--- src/rtl/hack_cpu.sv ---
//------------------------------------------------------------------------------
// hack_cpu : 16-bit Hack CPU core (A/D/PC registers, ALU, decode, jump logic)
// Revision : 1.0
//------------------------------------------------------------------------------
`default_nettype none

module hack_cpu (
  input  logic        clk,
  input  logic        reset,
  input  logic [15:0] inM,
  input  logic [15:0] instruction,
  output logic [15:0] outM,
  output logic        writeM,
  output logic [15:0] addressM,
  output logic [15:0] pc
);

  logic [15:0] a_q, a_d;
  logic [15:0] d_q, d_d;
  logic [15:0] pc_q, pc_d;

  logic        is_c;
  logic        sel_m;
  logic        zx, nx, zy, ny, fn, no;
  logic        dst_a, dst_d, dst_m;
  logic        j_lt, j_eq, j_gt;
  logic [15:0] alu_x, alu_y, alu_f, alu_out;
  logic        zr, ng;
  logic        jump;

  always_comb begin
    is_c  = instruction[15];
    sel_m = instruction[12];
    zx    = instruction[11];
    nx    = instruction[10];
    zy    = instruction[9];
    ny    = instruction[8];
    fn    = instruction[7];
    no    = instruction[6];
    dst_a = instruction[5];
    dst_d = instruction[4];
    dst_m = instruction[3];
    j_lt  = instruction[2];
    j_eq  = instruction[1];
    j_gt  = instruction[0];
  end

  // ALU operates on pre-edge register values; result feeds outM and A/D loads
  always_comb begin
    alu_x = zx ? 16'h0000 : d_q;
    alu_x = nx ? ~alu_x : alu_x;
    alu_y = zy ? 16'h0000 : (sel_m ? inM : a_q);
    alu_y = ny ? ~alu_y : alu_y;
    alu_f = fn ? (alu_x + alu_y) : (alu_x & alu_y);
    alu_out = no ? ~alu_f : alu_f;
    zr = (alu_out == 16'h0000);
    ng = alu_out[15];
  end

  always_comb begin
    jump = is_c & ((j_lt & ng) | (j_eq & zr) | (j_gt & ~ng & ~zr));
    a_d  = a_q;
    d_d  = d_q;
    if (!is_c) begin
      a_d = instruction;
    end else begin
      if (dst_a) a_d = alu_out;
      if (dst_d) d_d = alu_out;
    end
    pc_d = jump ? a_q : (pc_q + 16'd1);
  end

  always_ff @(posedge clk or posedge reset) begin
    if (reset) begin
      a_q  <= 16'h0000;
      d_q  <= 16'h0000;
      pc_q <= 16'h0000;
    end else begin
      a_q  <= a_d;
      d_q  <= d_d;
      pc_q <= pc_d;
    end
  end

  assign outM     = alu_out;
  assign writeM   = is_c & dst_m;
  assign addressM = a_q;
  assign pc       = pc_q;

endmodule

`default_nettype wire

--- config.mk ---
export PLATFORM = ihp-sg13g2
export DESIGN_NAME = hack_cpu
export DESIGN_NICKNAME = d
export VERILOG_FILES = /design/src/rtl/hack_cpu.sv
export SDC_FILE = /design/constraint.sdc
export NUM_CORES = 1
export LEC_CHECK = 0
export ABC_AREA = 1
export BUFFER_PORTS_ARGS = -buffer_cell sg13g2_buf_4
export CORE_ASPECT_RATIO = 1.4
export CORE_UTILIZATION = 50
export DETAILED_ROUTE_END_ITERATION = 10
export GPL_TIMING_DRIVEN = 0
export PLACE_DENSITY = 0.84
export SYNTH_ARGS = -nofsm -noshare
export SYNTH_HDL_FRONTEND = slang
export SYNTH_SLANG_ARGS = --single-unit
--- constraint.sdc ---
create_clock -name clk -period 2.55 [get_ports clk]
set_clock_uncertainty 0.1 [all_clocks]
set_input_delay 0 -clock clk [delete_from_list [all_inputs] [get_ports clk]]
set_output_delay 0 -clock clk [all_outputs]
set_load 0.1 [all_outputs]
==> results.cfg <==
[power]
p_leak_nw = 352
p_int_mw = 2.17
seq_power_share_pct = 35.7
p_sw_mw = 1.76
swShare_pct = 44.8
clkPwrFrac_pct = 8.4
ir_worst_vdd_uv = 5080
combPwrFrac_pct = 55.8
powerDensity_nw_per_um2 = 427

[floorplanning]
dieArea_um2 = 23900
io_pins = 83
core_area_um2 = 13700
initial_core_util_pct = 51.9
nWellTaps = 0
die_y_um = 176
die_w_um = 136
rows = 36

[placed_design]
gp_congestion = 0.469
portBuffers = 77
hpwl_um = 13900
placed_cells = 670
dpl_cell_area_um2 = 8430

[timing]
rsz0062_at_grt = true
holdWs_ns = 0.0390
period_share_pct = 113
setup_tns_ns = -5.03
fin_crit_ns = 2.88
worst_slew_pin_slew_ns = 0.281
slew_headroom_pct = 88.8
hold_viol_final = 0
timing.fmax_ghz = 0.347
setup-violations-final = 17
layout_setup_ws_ns = -0.329
drv_fanout = 0
drv_slew = 0

[synthesis]
yosysTopAreaCellShare_pct = 33.2
synth_cell_types = 31
yosysTopAreaCell = dfrbpq_1
synth_area_leaders = dfrbpq_1 33%, nand2_1 13%, xnor2_1 11%
synthFlopType = dfrbpq_1
syn_nets = 599
yosysWarningCount = 1
syn_avg_cell_area_um2 = 12.5
ys_ff_latch = 48
synth-seq-area-share_pct = 33.2
syn_area_um2 = 7090
syn_inst = 565

[critical_path]
r2r_cells = 32
cp.depth = 32
critical-path-slowest-cell = dfrbpq_1
crit_family = simple AND/OR/NAND/NOR gates
cp_common_cell = nand2_2
crit_fanout = 8
path_class = register to register
required_ns = 2.57
r2r_start = d_q[0]
cp-endpoint = pc[11]
timing.rr.end = pc[11]
crit_arrival_ns = 2.90
max_stage_delay_ns = 0.20
setup.worst_path.end_class = register
crit_start = d_q[0]
critPathLaunchType = register
reg2reg_slack_ns = -0.33
crit_buf_inv = 4

[drt]
drtIter0Drc = 358
routed_via_density = 5.98
first_pass_iters = 5
ant_nets = 0
wl_um = 17400
via_count = 4351
drc = 0
wl_per_cell_um = 24.0

[final_layout]
final_cell_mix = 110 x nand2_1, 86 x buf_4, 72 x buf_1
drive_gt1_share_pct = 24.5
final_common_cell = nand2_1
num_antenna_cells = 0
stdcell_count = 727
fin_area_um2 = 9220
area_delta_synth_final_pct = 30.0
fillers = 657
final_nets = 756

[global_routing]
grt_max_degree = 9
antenna_found_initial = 0
grt_use_total_pct = 10.1
first_global_vias = 4059
grt.busiest_layer = Metal2
grtUsagemetal4_pct = 0.606
grt-ovfl-total = 0
metal3_usage_pct = 13.0
grt_pass1_wl_um = 26900
use_metal2_pct = 28.2

[clock_tree]
cts_buffers = 9
cts_sinks = 48
path_clk_slew_ns = 0.05
clk_latency_ns = 0.24
cts_tree = done
ctsLongestPathBuffers = 2
cts_max_level = 3
root_buffer = buf_4

[run_status]
status = finished, violations left
violations = setup timing

[min_path]
hold_path.class = primary input to register

[flow_run]
maxCapViolCount = 0
[worst min-delay path by stage]
stage                     slack (ns)  cells past startpoint       startpoint      endpoint
after floorplan                0.001                      2   instruction[5]   addressM[5]
after global placement          0.08                      3   instruction[5]   addressM[5]
after detailed placement        0.08                      3   instruction[5]   addressM[5]
after CTS                      0.007                      3  instruction[15]  addressM[12]
after global routing            0.03                      3  instruction[15]  addressM[10]
final                           0.04                      3  instruction[15]  addressM[12]
[layer usage]
layer,vias up,routed length [um]
Metal5,-,18
Metal4,2,1950
Metal3,274,6480
Metal2,1936,9000
Metal1,2139,-
[area by class of cell]
type,count,area (um^2),share of cell area [%]
Multi-Input combinational cell,427,4160,45.2
Sequential cell,48,2360,25.6
Clock buffer,16,181,1.97
Buffer,25,301,3.27
Timing Repair Buffer,146,1840,20.0
Inverter,65,370,4.02
[power groups by stage]
stage	Clock [mW]	Combinational (mW)	Sequential, mW
detailed placement	0	2.03	1.42
finish	0.333	2.20	1.41
global placement	0	1.98	1.41
floorplan	0	1.06	1.86
CTS	0.340	2.14	1.41
global route	0.365	2.33	1.42
[worst min-delay path: stages]
cell	delay, ns
buf_1	0.11
nand2_1	0.15
o21ai_1	0.09
[cell families (layout without fill, tap and decap cells)]
kind of cell / Yosys count / count (layout) / share of synthesized area [%]
and+or+nand+nor: 274 / 274 / 32.3
buffers and inverters: 90 / 252 / 9.37
AOI/OAI and AO/OA: 86 / 86 / 11.4
xor gates and xnor gates: 66 / 66 / 13.5
DFF: 48 / 48 / 33.2
muxes: 1 / 1 / 0.256
[stage by stage]
| stage | utilization, % | total power [mW] | setup slack (ns) |
|---|---|---|---|
| 2_1_floorplan | - | 2.92 | -0.664 |
| 3_3_place_gp | 60.3 | 3.39 | -0.385 |
| 3_5_place_dp | 61.8 | 3.45 | -1.01 |
| 4_1_cts | 66.4 | 3.88 | -0.312 |
| 5_1_grt | 67.5 | 4.12 | -0.600 |
| 6_report | 67.5 | 3.94 | -0.329 |
[timing repair]
item | in CTS | in global routing
hold endpoints to repair | 15 | 0
hold buffers | 10 | 0
setup buffers | 28 | 12
pin swaps | 16 | 15
gates resized for setup | 17 | 22
setup endpoints to repair | 18 | 26
[registers in the layout, summed over array words and instances, names as in the netlist]
name      count
addressM     16
d_q          16
pc           16
[Yosys cell counts, types with 5 or more instances]
library cell    n
nor2b_1         9
or2_1           6
nor2_1         34
a22oi_1        12
nand2_1       126
xor2_1         10
a21oi_1        27
nand3_1        44
o21ai_1        46
dfrbpq_1       48
buf_2           6
inv_1          62
nand2_2        35
buf_1          12
nand2b_1        5
xnor2_1        56
Note: power is estimated with default switching activity, not from simulation.
